**config.mk**
```make
export PLATFORM = ihp-sg13g2
export DESIGN_NAME = parking_gate_controller
export DESIGN_NICKNAME = d
export VERILOG_FILES = /design/src/rtl/parking_gate_controller.sv
export SDC_FILE = /design/constraint.sdc
export NUM_CORES = 1
export LEC_CHECK = 0
export BUFFER_PORTS_ARGS = -buffer_cell sg13g2_buf_4
export CORE_MARGIN = 22
export CORE_UTILIZATION = 59
export DETAILED_ROUTE_END_ITERATION = 8
export HOLD_SLACK_MARGIN = 0.08
export PLACE_DENSITY = 0.81
export SLEW_MARGIN = 10
export SYNTH_ARGS = -nofsm -noshare
export SYNTH_HDL_FRONTEND = slang
export SYNTH_SLANG_ARGS = --single-unit
```
**constraint.sdc**
```tcl
create_clock -name clk -period 1.75 [get_ports clk]
set_input_delay 0.0875 -clock clk [delete_from_list [all_inputs] [get_ports clk]]
set_output_delay 0.0875 -clock clk [all_outputs]
set_load 0.02 [all_outputs]
```
**src/rtl/parking_gate_controller.sv**
```systemverilog
`default_nettype none
// ============================================================================
// Module      : parking_gate_controller
// Description : Lane-side front end for the parking-occupancy counter.
//               Synchronises and debounces the outer/inner beam-break sensors,
//               tracks a car through the lane with a small FSM, and emits
//               single-cycle car_enter / car_exit pulses for the counter.
//               Entry is refused while the lot is full. A watchdog and an
//               illegal-sequence check drive the fault flag.
// Ports       : clk, reset (async, active-high)
//               sensor_outer, sensor_inner : raw beams, 1 = broken, async
//               spots_free                 : free-spot count from counter
//               car_enter, car_exit        : one-cycle event pulses
//               gate_open                  : barrier raise command
//               full_lamp                  : high while spots_free == 0
//               fault                      : timeout / illegal sequence
// Revision    : 1.0 - initial release
// ============================================================================
module parking_gate_controller #(
    parameter int SPOT_W          = 8,
    parameter int DEBOUNCE_CYCLES = 4,
    parameter int TIMEOUT_CYCLES  = 1000
) (
    input  logic              clk,
    input  logic              reset,
    input  logic              sensor_outer,
    input  logic              sensor_inner,
    input  logic [SPOT_W-1:0] spots_free,
    output logic              car_enter,
    output logic              car_exit,
    output logic              gate_open,
    output logic              full_lamp,
    output logic              fault
);

    // One shared counter serves the traversal watchdog and the fault-exit
    // hold time, so it is sized for the larger of the two.
    localparam int c_cnt_max = (TIMEOUT_CYCLES > DEBOUNCE_CYCLES) ? TIMEOUT_CYCLES
                                                                  : DEBOUNCE_CYCLES;
    localparam int c_cnt_w   = $clog2(c_cnt_max + 1);
    localparam int c_db_w    = (DEBOUNCE_CYCLES > 1) ? $clog2(DEBOUNCE_CYCLES) : 1;

    localparam logic [c_db_w-1:0]  c_db_last  = c_db_w'(DEBOUNCE_CYCLES - 1);
    localparam logic [c_cnt_w-1:0] c_tmo_last = c_cnt_w'(TIMEOUT_CYCLES - 1);
    localparam logic [c_cnt_w-1:0] c_flt_last = c_cnt_w'(DEBOUNCE_CYCLES - 1);
    localparam logic [c_cnt_w-1:0] c_cnt_sat  = c_cnt_w'(c_cnt_max);

    typedef enum logic [2:0] {
        ST_IDLE  = 3'd0,
        ST_EN_O  = 3'd1,
        ST_EN_OI = 3'd2,
        ST_EN_I  = 3'd3,
        ST_EX_I  = 3'd4,
        ST_EX_IO = 3'd5,
        ST_EX_O  = 3'd6,
        ST_FAULT = 3'd7
    } state_t;

    // Sensor vectors: bit 1 = outer, bit 0 = inner.
    logic [1:0]        sync1_q, sync2_q;
    logic [1:0]        deb_q, deb_d;
    logic [c_db_w-1:0] db_cnt_q [2];
    logic [c_db_w-1:0] db_cnt_d [2];

    state_t             state_q, state_d;
    logic [c_cnt_w-1:0] cnt_q, cnt_d;
    logic               car_enter_q, car_enter_d;
    logic               car_exit_q, car_exit_d;
    logic               gate_open_q, gate_open_d;
    logic               full_lamp_q, full_lamp_d;
    logic               fault_q, fault_d;
    logic               in_trav;

    // ------------------------------------------------------------------
    // Debounce: the accepted value follows the synchronised value only
    // after it has disagreed for DEBOUNCE_CYCLES consecutive cycles; any
    // agreement in between restarts the count.
    // ------------------------------------------------------------------
    always_comb begin
        deb_d = deb_q;
        for (int s = 0; s < 2; s++) begin
            db_cnt_d[s] = '0;
            if (sync2_q[s] != deb_q[s]) begin
                if (db_cnt_q[s] == c_db_last) begin
                    deb_d[s] = sync2_q[s];
                end else begin
                    db_cnt_d[s] = db_cnt_q[s] + c_db_w'(1);
                end
            end
        end
    end

    // ------------------------------------------------------------------
    // Lane FSM: next state, pulses and shared counter
    // ------------------------------------------------------------------
    always_comb begin
        in_trav = (state_q != ST_IDLE) && (state_q != ST_FAULT);
    end

    always_comb begin
        state_d     = state_q;
        car_enter_d = 1'b0;
        car_exit_d  = 1'b0;
        cnt_d       = '0;

        case (state_q)
            ST_IDLE: begin
                case (deb_q)
                    2'b10:   if (spots_free != '0) state_d = ST_EN_O;
                    2'b01:   state_d = ST_EX_I;
                    2'b11:   state_d = ST_FAULT;
                    default: state_d = ST_IDLE;
                endcase
            end
            ST_EN_O: begin
                case (deb_q)
                    2'b11:   state_d = ST_EN_OI;
                    2'b00:   state_d = ST_IDLE;   // backed out, no event
                    2'b01:   state_d = ST_FAULT;
                    default: state_d = ST_EN_O;
                endcase
            end
            ST_EN_OI: begin
                case (deb_q)
                    2'b01:   state_d = ST_EN_I;
                    2'b10:   state_d = ST_EN_O;
                    2'b00:   state_d = ST_FAULT;
                    default: state_d = ST_EN_OI;
                endcase
            end
            ST_EN_I: begin
                case (deb_q)
                    2'b00: begin
                        state_d     = ST_IDLE;
                        car_enter_d = 1'b1;
                    end
                    2'b11:   state_d = ST_EN_OI;
                    2'b10:   state_d = ST_FAULT;
                    default: state_d = ST_EN_I;
                endcase
            end
            ST_EX_I: begin
                case (deb_q)
                    2'b11:   state_d = ST_EX_IO;
                    2'b00:   state_d = ST_IDLE;
                    2'b10:   state_d = ST_FAULT;
                    default: state_d = ST_EX_I;
                endcase
            end
            ST_EX_IO: begin
                case (deb_q)
                    2'b10:   state_d = ST_EX_O;
                    2'b01:   state_d = ST_EX_I;
                    2'b00:   state_d = ST_FAULT;
                    default: state_d = ST_EX_IO;
                endcase
            end
            ST_EX_O: begin
                case (deb_q)
                    2'b00: begin
                        state_d    = ST_IDLE;
                        car_exit_d = 1'b1;
                    end
                    2'b11:   state_d = ST_EX_IO;
                    2'b01:   state_d = ST_FAULT;
                    default: state_d = ST_EX_O;
                endcase
            end
            default: begin // ST_FAULT: wait for a clear lane held long enough
                if ((deb_q == 2'b00) && (cnt_q == c_flt_last)) state_d = ST_IDLE;
            end
        endcase

        // Watchdog only fires when the lane is otherwise idle in a
        // traversal state, so it never collides with a completion pulse.
        if (in_trav && (state_d == state_q) && (cnt_q >= c_tmo_last)) begin
            state_d = ST_FAULT;
        end

        // Shared counter: clears on every state change, counts time spent
        // in a traversal state, or clear-lane time while in FAULT.
        if (state_d == state_q) begin
            if (in_trav || ((state_q == ST_FAULT) && (deb_q == 2'b00))) begin
                cnt_d = (cnt_q == c_cnt_sat) ? cnt_q : cnt_q + c_cnt_w'(1);
            end
        end

        gate_open_d = (state_d != ST_IDLE) && (state_d != ST_FAULT);
        fault_d     = (state_d == ST_FAULT);
        full_lamp_d = (spots_free == '0);
    end

    // ------------------------------------------------------------------
    // State registers
    // ------------------------------------------------------------------
    always_ff @(posedge clk or posedge reset) begin
        if (reset) begin
            sync1_q     <= '0;
            sync2_q     <= '0;
            deb_q       <= '0;
            for (int s = 0; s < 2; s++) db_cnt_q[s] <= '0;
            state_q     <= ST_IDLE;
            cnt_q       <= '0;
            car_enter_q <= 1'b0;
            car_exit_q  <= 1'b0;
            gate_open_q <= 1'b0;
            full_lamp_q <= 1'b0;
            fault_q     <= 1'b0;
        end else begin
            sync1_q     <= {sensor_outer, sensor_inner};
            sync2_q     <= sync1_q;
            deb_q       <= deb_d;
            for (int s = 0; s < 2; s++) db_cnt_q[s] <= db_cnt_d[s];
            state_q     <= state_d;
            cnt_q       <= cnt_d;
            car_enter_q <= car_enter_d;
            car_exit_q  <= car_exit_d;
            gate_open_q <= gate_open_d;
            full_lamp_q <= full_lamp_d;
            fault_q     <= fault_d;
        end
    end

    assign car_enter = car_enter_q;
    assign car_exit  = car_exit_q;
    assign gate_open = gate_open_q;
    assign full_lamp = full_lamp_q;
    assign fault     = fault_q;

endmodule
`default_nettype wire

```
==> results of run 1 <==
worst paths after layout:
kind	endpoint	slack [ns]	depth (start not counted)
worst max-delay path	cnt_q[5]$_DFFE_PP0P_	0.17	9
worst min register to register	sync2_q[1]$_DFF_PP0_	0.19	0
worst min-delay path	full_lamp$_DFF_PP0_	0.09	3
max in group asynchronous	cnt_q[3]$_DFFE_PP0P_	1.07	4
worst max register to register	cnt_q[5]$_DFFE_PP0P_	0.17	9
min in group asynchronous	sync2_q[1]$_DFF_PP0_	0.22	2
flip-flops by register name, indices dropped and copies added, names as in the netlist:
register	cells
sync2_q	2
state_q	3
car_exit	1
cnt_q	10
fault	1
full_lamp	1
gate_open	1
db_cnt_q	4
deb_q	2
sync1_q	2
car_enter	1
cell usage after synthesis (2+ instances only):
cell type / number / area (um2)
sg13g2_a21o_1: 7 / 88.9
sg13g2_nand2b_1: 8 / 72.6
sg13g2_buf_2: 6 / 54.4
sg13g2_nand4_1: 7 / 76.2
sg13g2_nor3_1: 12 / 109
sg13g2_a221oi_1: 3 / 43.5
sg13g2_buf_4: 2 / 29.0
sg13g2_a22oi_1: 4 / 43.4
sg13g2_or4_1: 3 / 43.5
sg13g2_nand3b_1: 2 / 25.4
sg13g2_dfrbpq_1: 28 / 1370
sg13g2_nor2b_1: 3 / 27.2
sg13g2_nand2_1: 7 / 50.8
sg13g2_mux2_1: 3 / 54.4
sg13g2_nand3_1: 7 / 63.5
sg13g2_o21ai_1: 6 / 54.4
sg13g2_xnor2_1: 10 / 145
sg13g2_and4_1: 2 / 29.0
sg13g2_and3_1: 6 / 76.2
sg13g2_nor4_1: 6 / 65.3
sg13g2_nor2_1: 12 / 87.1
sg13g2_xor2_1: 6 / 87.1
sg13g2_inv_1: 6 / 32.7
sg13g2_a21oi_1: 7 / 63.5
sg13g2_and2_1: 6 / 54.4
power by group through the flow:
stage                     combinational, mW  clock, mW  sequential, mW
final                                  1.13      0.226            1.16
after detailed placement               1.08          0            1.17
after global placement                 1.03          0            1.16
after global routing                   1.25      0.256            1.17
after CTS                              1.09      0.233            1.16
after floorplan                       0.920          0            1.13
stage by stage:
step	util, %	worst slack (ns)
after floorplan	-	0.466
after global placement	66.7	0.207
after detailed placement	66.7	0.174
after CTS	68.9	0.147
after global routing	69.5	0.0286
final	69.5	0.169
tightest hold or removal path: stages:
cell and delay, ns:
sg13g2_buf_4 0.06, sg13g2_nor4_1 0.04, sg13g2_and2_1 0.06
what timing repair did:
| action | in CTS | in global routing |
|---|---|---|
| hold endpoints to repair | 2 | 1 |
| hold buffers | 2 | 1 |
| setup buffers | 0 | 2 |
| setup endpoints to repair | 0 | 6 |
| resized for setup | 0 | 1 |
cell families (layout without fill, tap and decap cells):
group | after synthesis | in the layout | synth area share [%]
simple gates | 85 | 85 | 28.0
flops | 28 | 28 | 46.2
compound gates | 27 | 27 | 9.89
xor+xnor | 16 | 16 | 7.82
buf+inv | 16 | 52 | 6.23
mux | 3 | 3 | 1.83
layout make-up:
class,count,share of cell area (%)
Multi-Input combinational cell,131,42.3
Sequential cell,28,41.1
Timing Repair Buffer,41,13.4
Clock buffer,5,2.17
Inverter,6,0.978
layer usage:
layer | share of wire, % | GRT usage, %
Metal2 | 54 | 17.0
Metal3 | 38 | 8.06
Metal4 | 7.9 | 0.113
Metal5 | 0 | 0
==> results.txt, run 1 <==
----------------------------------------------------
[GRT]
  Largest net degree at the start of global routing ... 9
  First-pass GRT wire length ... 8730 um
  Total grt overflow ... 0
  Antenna violations before repair ... 0
  Number of global-route vias before repair ... 1398
  Overall fraction of global-route tracks in use ... ~6%

[Min path]
  Min-delay src ... spots_free[4]
  Kind of path behind the tightest hold check ... input port to flop

[Floorplanning]
  Die span in x ... 115 um
  Height of the chip ... about 110 um
  Tap cell count ... 0
  Die outline area ... 0.0132 mm2
  Std cell rows ... 18
  Ports ... 17
  Core footprint ... approximately 0.0048 mm2
  Initial cell density of the core ... approximately three fifths

[Drt]
  Final routed wirelength across all metal layers ... 5160 um
  Total routed wire length on the Metal2 layer ... ~2800 um
  DR DRC count ... 0
  Metal4 wire len ... between 400 and 500 um
  Average detailed-routed wire length per instance ... 24.5 um
  Routed wire length on Metal3 ... 1980 um
  Initial drt markers ... approximately 140
  Post-detailed-route count of antenna-violating nets ... 0
  Overall via count from detail_route ... 1405
  Mean number of vias per cell ... 6.66
  First-pass iteration count of the detailed router ... 4

[Worst setup path]
  Critical Path End Type ... flop
  Startpoint type of the worst setup path ... flop
  Arr. time, crit path ... 1.65 ns
  CP startpoint ... deb_q[1]$_DFFE_PP0P_
  Largest delay share family, worst path ... buffers and inverters
  Worst reg2reg startpoint ... deb_q[1]$_DFFE_PP0P_
  Endpoint required time on the critical path ... 1.82 ns
  Cell with the largest stage delay on the worst path ... sg13g2_dfrbpq_1
  Peak fanout along the critical path ... 8
  Most prevalent standard cell on the critical path ... sg13g2_a22oi_1
  Buf/Inv on CP ... 3
  Series of cell instances along the critical path ... buf_1 -> buf_1 -> xor2_1 -> a22oi_1 -> a22oi_1 -> or4_1 -> a22oi_1 -> buf_2 -> nor3_1
  Critical setup path kind ... flop to flop
  Largest stage delay, worst path ... about 0.27 ns

[Power]
  Net Sw Power ... 863 uW
  Pwr Density ... 754 mW/mm2
  Total power of the final layout ... 2.52 mW
  Sw frac ... between 30% and 40%
  Sequential fraction of design power ... 46.1%
  Worst supply voltage drop on vdd ... 6.25 mV
  Relative contribution of combinational cells to total power ... 45.0%
  Int Pwr ... 1.65 mW
  Static leakage power ... 111 nW
  Part of the power in the clock network ... 9.0%

[Yosys]
  Distinct cell type count after synthesis ... 31
  FF+latch count, synth ... 28
  Area of the mapped netlist ... 0.00297 mm2
  Post-synth top flop ... sg13g2_dfrbpq_1
  Yosys warning count ... 1
  Gate count of the mapped netlist ... 175
  Part of the Yosys area used for sequential elements ... 46.2%
  Average footprint of a synthesized cell ... 17.0 um2
  Syn Nets ... 187

[Timing]
  Transition at the pin with the smallest max-transition slack ... approximately 0.25 ns
  Total setup violations reported at the end of the flow ... 0
  Worst hold slack ... 0.0949 ns
  Pins over their fanout limit ... 0
  Period utilisation layout ... 90.3%
  Max_slew headroom ... 90.0%
  Fin crit period ... 1.58 ns
  Setup repair after global routing missed its margin ... no
  Sum of negative setup slack ... 0 ns
  Largest clock skew in the final design ... between 0.005 and 0.006 ns
  Hold Violations, Final ... 0
  Final max-slew violation count ... 0
  Max frequency ... roughly 0.63 GHz

[Final layout]
  Number of diodes added for antenna fixing ... 0
  Leading cell type in the layout, fill and taps excluded ... sg13g2_dfrbpq_1
  Share of post-route cells with drive strength above 1 ... between 10% and 20%
  Combined flip-flop and latch cell area ... ~0.0014 mm2
  Top library cells by usage in the layout, fill and taps aside ... 28 x sg13g2_dfrbpq_1, 21 x sg13g2_buf_4, 18 x sg13g2_buf_1, 12 x sg13g2_nor2_1, 12 x sg13g2_nor3_1
  Number of standard cells in the layout, taps in and fillers out ... between 200 and 250
  Post-route cell area ... 0.00334 mm2
  Area growth, synth to finish ... 12.4%
  Final layout net count ... approximately 230
  Area of combinational cells with multiple inputs ... 0.00141 mm2
  Filler Cells Inserted ... 226

[Clock tree]
  H-tree levels ... 2
  Maximum number of buffers from clock root to sink ... 2
  Clock tree sinks ... 28
  Clock Latency Late Sink ... roughly 0.19 ns
  Root cell of the clock tree ... sg13g2_buf_4
  Clock tree from TritonCTS ... done
  Reg clk slew, reported paths ... 0.05 ns
  Num CTS Buffers ... 5

[Outcome]
  Result of the run ... completed

[Place]
  Routability-driven placement congestion ratio ... 0.503
  Detailed placer's ending HPWL ... 4200 um
  Instance count after placement with tap cells included ... 201
  Buffers on Ports ... 16
  Instance area after placement ... between 0.003 and 0.004 mm2

[Run]
  Maxcap violations ... 0

----------------------------------------------------
Note: power is estimated with default switching activity, not from simulation.
==> run 2, diff against run 1 <==
--- a/config.mk
+++ b/config.mk
@@ -5,7 +5,7 @@
 export SDC_FILE = /design/constraint.sdc
 export NUM_CORES = 1
 export LEC_CHECK = 0
-export BUFFER_PORTS_ARGS = -buffer_cell sg13g2_buf_4
+export BUFFER_PORTS_ARGS = -buffer_cell sg13g2_buf_2
 export CORE_MARGIN = 22
 export CORE_UTILIZATION = 59
 export DETAILED_ROUTE_END_ITERATION = 8
==> constraint.sdc (replaced) <==
create_clock -name clk -period 1.75 [get_ports clk]
set_input_delay 0.0875 -clock clk [delete_from_list [all_inputs] [get_ports clk]]
set_output_delay 0.0875 -clock clk [all_outputs]
set_load 0.01 [all_outputs]
==> results.txt, run 2 (synthesized netlist as in run 1, its figures left out) <==
----------------------------------------------------
[Clock tree]
  Clock Latency Late Sink ... 0.19 ns (about the same)
  Root cell of the clock tree ... sg13g2_buf_4
  Clock tree sinks ... 28 (unchanged)
  Num CTS Buffers ... 5 (unchanged)
  Maximum number of buffers from clock root to sink ... 2 (unchanged)
  Number of gates resized after cts ... 0 (unchanged)
  Reg clk slew, reported paths ... 0.05 ns (about the same)
  Clock tree from TritonCTS ... done
  H-tree levels ... 2 (unchanged)

[Final layout]
  Final layout net count ... 227 (+0.89%)
  Share of post-route cells with drive strength above 1 ... 11.3% (-2.0 points)
  Leading cell type in the layout, fill and taps excluded ... sg13g2_dfrbpq_1
  Top Registers ... cnt_q: 10 flops, db_cnt_q: 4 flops, state_q: 3 flops
  Area growth, synth to finish ... 10.0%
  Top library cells by usage in the layout, fill and taps aside ... 28 x sg13g2_dfrbpq_1, 23 x sg13g2_buf_1, 16 x sg13g2_buf_2, 12 x sg13g2_nor2_1, 12 x sg13g2_nor3_1
  Largest register FFs ... 10 (unchanged)
  Number of diodes added for antenna fixing ... 0 (unchanged)
  Register ranked first by flip-flop count ... cnt_q

[Drt]
  Overall via count from detail_route ... 1411 (+0.43%)
  Average detailed-routed wire length per instance ... 23.2 um (-5.2%)
  Final routed wirelength across all metal layers ... 4940 um (-4.3%)
  Post-detailed-route count of antenna-violating nets ... 0 (unchanged)
  Initial drt markers ... 139 (-2.1%)
  DR DRC count ... 0 (unchanged)
  First-pass iteration count of the detailed router ... 4 (unchanged)
  Mean number of vias per cell ... 6.62 (-0.52%)

[Power]
  Static leakage power ... 116 nW (+4.0%)
  Pwr Density ... 759 mW/mm2 (+0.62%)
  Worst supply voltage drop on vdd ... 6.04 mV (-3.3%)

[Timing]
  Largest clock skew in the final design ... 0.00268 ns (-0.00238 ns)
  Transition at the pin with the smallest max-transition slack ... 0.226 ns (-0.0232 ns)
  Fin crit period ... 1.62 ns (+0.0389 ns)
  Pins over their fanout limit ... 0 (unchanged)
  Final max-slew violation count ... 0 (unchanged)
  Sum of negative setup slack ... 0 ns (unchanged)
  Period utilisation layout ... 92.5% (+2.2 points)
  Hold Violations, Final ... 0 (unchanged)
  Total setup violations reported at the end of the flow ... 0 (unchanged)
  Max frequency ... 0.617 GHz (-2.4%)
  Fin worst setup slack ... 0.130 ns (-0.0389 ns)
  Max_slew headroom ... 91.0% (+0.93 points)

[Floorplanning]
  Initial cell density of the core ... 61.9% (unchanged)
  Die span in x ... 115 um (unchanged)
  Height of the chip ... 115 um (unchanged)
  Core footprint ... 0.00480 mm2 (unchanged)
  Std cell rows ... 18 (unchanged)
  Ports ... 17 (unchanged)
  Die outline area ... 0.0132 mm2 (unchanged)
  Tap cell count ... 0 (unchanged)

[GRT]
  Antenna violations before repair ... 0 (unchanged)
  Largest net degree at the start of global routing ... 9 (unchanged)
  Overall fraction of global-route tracks in use ... 5.69% (-0.29 points)
  Total grt overflow ... 0 (unchanged)
  First-pass GRT wire length ... 8190 um (-6.2%)
  Number of global-route vias before repair ... 1333 (-4.6%)

[Worst setup path]
  Largest delay share family, worst path ... simple AND/OR/NAND/NOR gates
  Arr. time, crit path ... 1.69 ns (+0.04 ns)
  Buf/Inv on CP ... 3 (unchanged)
  Largest stage delay, worst path ... 0.25 ns (-0.02 ns)
  Series of cell instances along the critical path ... buf_1 -> nor2_2 -> nand4_1 -> nand2_2 -> buf_1 -> nand2_1 -> a22oi_1 -> buf_1 -> nor3_1
  Peak fanout along the critical path ... 8 (unchanged)
  Endpoint required time on the critical path ... 1.82 ns (about the same)
  Startpoint type of the worst setup path ... flop
  Cell with the largest stage delay on the worst path ... sg13g2_dfrbpq_1
  Most prevalent standard cell on the critical path ... sg13g2_buf_1
  Critical setup path kind ... flop to flop
  Critical Path End Type ... flop

[Run]
  Maxcap violations ... 0 (unchanged)

[Place]
  Setup slack at placement ... 0.161 ns (-0.0133 ns)
  Routability-driven placement congestion ratio ... 0.493 (-2.0%)
  Detailed placer's ending HPWL ... 3860 um (-8.1%)
  Buffers on Ports ... 16 (unchanged)

[Min path]
  Kind of path behind the tightest hold check ... input port to flop

[Outcome]
  Result of the run ... completed

----------------------------------------------------
## run 2: cell count changes in the layout (fill, tap and decap cells not counted)
cell                  previous run  this run
sg13g2_buf_1                    18        23
sg13g2_buf_2                     4        16
sg13g2_buf_4                    21         5
sg13g2_dlygate4sd3_1             3         4
## run 2: cell type report
class | instances | area (um2)
repair buffers | 43 | 377
clock buffers | 5 | 72.6
inverters | 6 | 32.7
multi-input cells | 131 | 1410
fillers | 219 | 1530
flip-flops and latches | 28 | 1370
## run 2: path summary, 6_finish.rpt
check | startpoint | to | slack, ns | cells past startpoint
max reg2reg | deb_q[0]$_DFFE_PP0P_ | cnt_q[7]$_DFFE_PP0P_ | 0.13 | 9
max in group asynchronous | reset | cnt_q[2]$_DFFE_PP0P_ | 0.99 | 4
min | spots_free[1] | full_lamp$_DFF_PP0_ | 0.09 | 3
max | deb_q[0]$_DFFE_PP0P_ | cnt_q[7]$_DFFE_PP0P_ | 0.13 | 9
min reg2reg | sync1_q[1]$_DFF_PP0_ | sync2_q[1]$_DFF_PP0_ | 0.20 | 0
min in group asynchronous | reset | db_cnt_q[0]$_DFF_PP0_ | 0.21 | 2
## run 2: through the flow
| step | std cells | power, mW | util (%) | instance area, um2 | hold WS (ns) |
|---|---|---|---|---|---|
| 2_1_floorplan | 175 | 2.04 | - | 2970 | 0.120 |
| 3_3_place_gp | 199 | 2.15 | 64.4 | 3090 | 0.179 |
| 3_5_place_dp | 199 | 2.19 | 64.4 | 3090 | 0.179 |
| 4_1_cts | 208 | 2.43 | 67.3 | 3230 | 0.0812 |
| 5_1_grt | 213 | 2.63 | 68.1 | 3270 | 0.0892 |
| 6_report | 213 | 2.48 | 68.1 | 3270 | 0.0906 |
## run 2: what timing repair did
item,in CTS,in global routing
hold endpoints to repair,3,0
hold buffers,4,0
setup buffers,0,5
endpoints found under the setup margin,0,3
## run 2: where the power goes
group / switching [mW] / internal [mW] / total [mW]
logic: 0.631 / 0.469 / 1.10
clock network: 0.128 / 0.106 / 0.234
registers: 0.0881 / 1.06 / 1.14
## run 2: metal layers
layer	wire length (um)	vias up	GRT usage (%)
Metal3	2000	46	7.69
Metal5	0	-	0
Metal4	215	0	0.377
Metal1	-	725	-
Metal2	2730	640	15.8
## run 2: tightest hold or removal path, stage by stage
cell and delay (ns):
sg13g2_buf_2 0.05, sg13g2_nor4_1 0.04, sg13g2_and2_1 0.07
==> run 3, diff against run 2 <==
--- a/config.mk
+++ b/config.mk
@@ -8,9 +8,11 @@
 export BUFFER_PORTS_ARGS = -buffer_cell sg13g2_buf_2
 export CORE_MARGIN = 22
 export CORE_UTILIZATION = 59
+export CTS_CLUSTER_SIZE = 8
 export DETAILED_ROUTE_END_ITERATION = 8
 export HOLD_SLACK_MARGIN = 0.08
 export PLACE_DENSITY = 0.81
+export RECOVER_POWER = 100
 export SLEW_MARGIN = 10
 export SYNTH_ARGS = -nofsm -noshare
 export SYNTH_HDL_FRONTEND = slang
==> constraint.sdc (replaced) <==
create_clock -name clk -period 1.5 [get_ports clk]
set_input_delay 0.075 -clock clk [delete_from_list [all_inputs] [get_ports clk]]
set_output_delay 0.075 -clock clk [all_outputs]
set_load 0.01 [all_outputs]
==> results.txt, run 3 (synthesized netlist as in run 1, its figures left out) <==
----------------------------------------------------
[GRT]
  Largest net degree at the start of global routing ... 9 (unchanged)
  Number of global-route vias before repair ... 1462 (+9.7%)
  First-pass GRT wire length ... 8520 um (+4.1%)
  Total grt overflow ... 0 (unchanged)
  Overall fraction of global-route tracks in use ... 5.89% (+0.20 points)
  Antenna violations before repair ... 0 (unchanged)

[Floorplanning]
  Std cell rows ... 18 (unchanged)
  Initial cell density of the core ... 61.9% (unchanged)
  Tap cell count ... 0 (unchanged)
  Ports ... 17 (unchanged)
  Die span in x ... 115 um (unchanged)
  Core footprint ... 0.00480 mm2 (unchanged)
  Height of the chip ... 115 um (unchanged)
  Die outline area ... 0.0132 mm2 (unchanged)

[Drt]
  Initial drt markers ... 116 (-17%)
  DR DRC count ... 0 (unchanged)
  Final routed wirelength across all metal layers ... 5450 um (+10%)
  Post-detailed-route count of antenna-violating nets ... 0 (unchanged)
  Overall via count from detail_route ... 1485 (+5.2%)
  Mean number of vias per cell ... 6.75 (+1.9%)
  Average detailed-routed wire length per instance ... 24.8 um (+6.8%)
  First-pass iteration count of the detailed router ... 4 (unchanged)

[Min path]
  Kind of path behind the tightest hold check ... flop to flop

[Timing]
  Total setup violations reported at the end of the flow ... 0 (unchanged)
  Pins over their fanout limit ... 0 (unchanged)
  Period utilisation layout ... 97.1%
  Sum of negative setup slack ... 0 ns (unchanged)
  Largest clock skew in the final design ... 0.00457 ns (+0.00189 ns)
  Hold Violations, Final ... 0 (unchanged)
  Final max-slew violation count ... 0 (unchanged)
  Max frequency ... 0.687 GHz
  Fin crit period ... 1.46 ns
  Transition at the pin with the smallest max-transition slack ... 0.240 ns (+0.0139 ns)
  Worst hold slack ... 0.198 ns (+0.107 ns)
  Max_slew headroom ... 90.4% (-0.56 points)

[Place]
  Detailed placer's ending HPWL ... 4070 um (+5.4%)
  Routability-driven placement congestion ratio ... 0.511 (+3.8%)
  Buffers on Ports ... 16 (unchanged)

[Power]
  Static leakage power ... 108 nW (-6.1%)
  Worst supply voltage drop on vdd ... 5.55 mV (-8.2%)
  Pwr Density ... 888 mW/mm2 (+17%)
  Total power of the final layout ... 3.02 mW (+22%)

[Worst setup path]
  Peak fanout along the critical path ... 2 (-6)
  Buf/Inv on CP ... 4 (+1)
  Most prevalent standard cell on the critical path ... sg13g2_dlygate4sd3_1
  Largest delay share family, worst path ... buffers and inverters
  Largest stage delay, worst path ... 0.43 ns (+0.18 ns)
  Arr. time, crit path ... 1.53 ns (-0.16 ns)
  Cell with the largest stage delay on the worst path ... sg13g2_dlygate4sd3_1
  Endpoint required time on the critical path ... 1.58 ns (-0.24 ns)
  Critical setup path kind ... input port to flop
  Critical Path End Type ... flop
  Startpoint type of the worst setup path ... input port
  Series of cell instances along the critical path ... dlygate4sd3_1 -> buf_2 -> nor4_1 -> dlygate4sd3_1 -> and2_1 -> dlygate4sd3_1

[Final layout]
  Largest register FFs ... 10 (unchanged)
  Area growth, synth to finish ... 14.3%
  Top library cells by usage in the layout, fill and taps aside ... 26 x sg13g2_buf_1, 23 x sg13g2_dfrbpq_1, 16 x sg13g2_buf_2, 12 x sg13g2_nor2_1, 12 x sg13g2_nor3_1
  Number of diodes added for antenna fixing ... 0 (unchanged)
  Final layout net count ... 234 (+3.1%)
  Leading cell type in the layout, fill and taps excluded ... sg13g2_buf_1
  Register ranked first by flip-flop count ... cnt_q
  Top Registers ... cnt_q: 10 flops, db_cnt_q: 4 flops, state_q: 3 flops
  Share of post-route cells with drive strength above 1 ... 16.4% (+5.1 points)

[Clock tree]
  Maximum number of buffers from clock root to sink ... 2 (unchanged)
  Clock tree sinks ... 28 (unchanged)
  Root cell of the clock tree ... sg13g2_buf_4
  H-tree levels ... 2 (unchanged)
  Reg clk slew, reported paths ... 0.05 ns (about the same)
  Num CTS Buffers ... 5 (unchanged)
  Clock Latency Late Sink ... 0.19 ns (about the same)
  Clock tree from TritonCTS ... done

[Outcome]
  Result of the run ... completed

[Run]
  Maxcap violations ... 0 (unchanged)

----------------------------------------------------
run 3: final timing paths:
path                       depth (start not counted)                 start                   end  slack, ns
setup / recovery                                   6         spots_free[5]   full_lamp$_DFF_PP0_       0.04
hold / removal                                     0  sync1_q[1]$_DFF_PP0_  sync2_q[1]$_DFF_PP0_       0.20
setup reg to reg                                   9  cnt_q[6]$_DFFE_PP0P_  cnt_q[5]$_DFFE_PP0P_       0.05
hold reg to reg                                    0  sync1_q[1]$_DFF_PP0_  sync2_q[1]$_DFF_PP0_       0.20
max in group asynchronous                          4                 reset  cnt_q[3]$_DFFE_PP0P_       0.86
min in group asynchronous                          2                 reset  deb_q[1]$_DFFE_PP0P_       0.21
run 3: per-layer routing:
metal	wire length (um)	vias up	GRT usage [%]
Metal1	-	738	-
Metal4	499	0	0.678
Metal3	2090	80	8.03
Metal2	2850	667	16.0
Metal5	0	-	0
run 3: report_power, final:
group,switching [mW],internal (mW),total [mW]
logic,0.778,0.619,1.40
clock network,0.144,0.123,0.267
registers,0.105,1.25,1.35
total,1.03,1.99,3.02
run 3: what timing repair did:
item                                   4_1_cts  5_1_grt
setup buffers                                1        2
pin swaps                                    1        5
hold buffers                                 5        0
endpoints found under the hold margin        3        0
gates resized for setup                      0       14
setup endpoints to repair                    7       14
run 3: worst reg2reg max path: stages (launching register included):
cell,delay [ns]
sg13g2_dfrbpq_1,0.23
sg13g2_nor4_2,0.17
sg13g2_nand4_1,0.14
sg13g2_buf_2,0.12
sg13g2_nand2_2,0.06
sg13g2_buf_1,0.15
sg13g2_nand2_1,0.07
sg13g2_a22oi_1,0.15
sg13g2_buf_2,0.17
sg13g2_nor3_1,0.06
run 3: cell type report:
| cell class | instances | area [um2] |
|---|---|---|
| multi-input cells | 131 | 1440 |
| fillers | 218 | 1410 |
| inverters | 6 | 32.7 |
| flip-flops and latches | 28 | 1380 |
| repair buffers | 50 | 468 |
| clock buffers | 5 | 72.6 |
run 3: metrics by stage:
step	std cells	setup WS (ns)	util (%)	instance area, um2
floorplan	175	0.216	-	2970
global placement	207	0.0570	66.1	3180
detailed placement	207	-0.0156	66.1	3180
CTS	218	0.00525	69.5	3340
global route	220	-0.0607	70.7	3390
finish	220	0.0442	70.7	3390
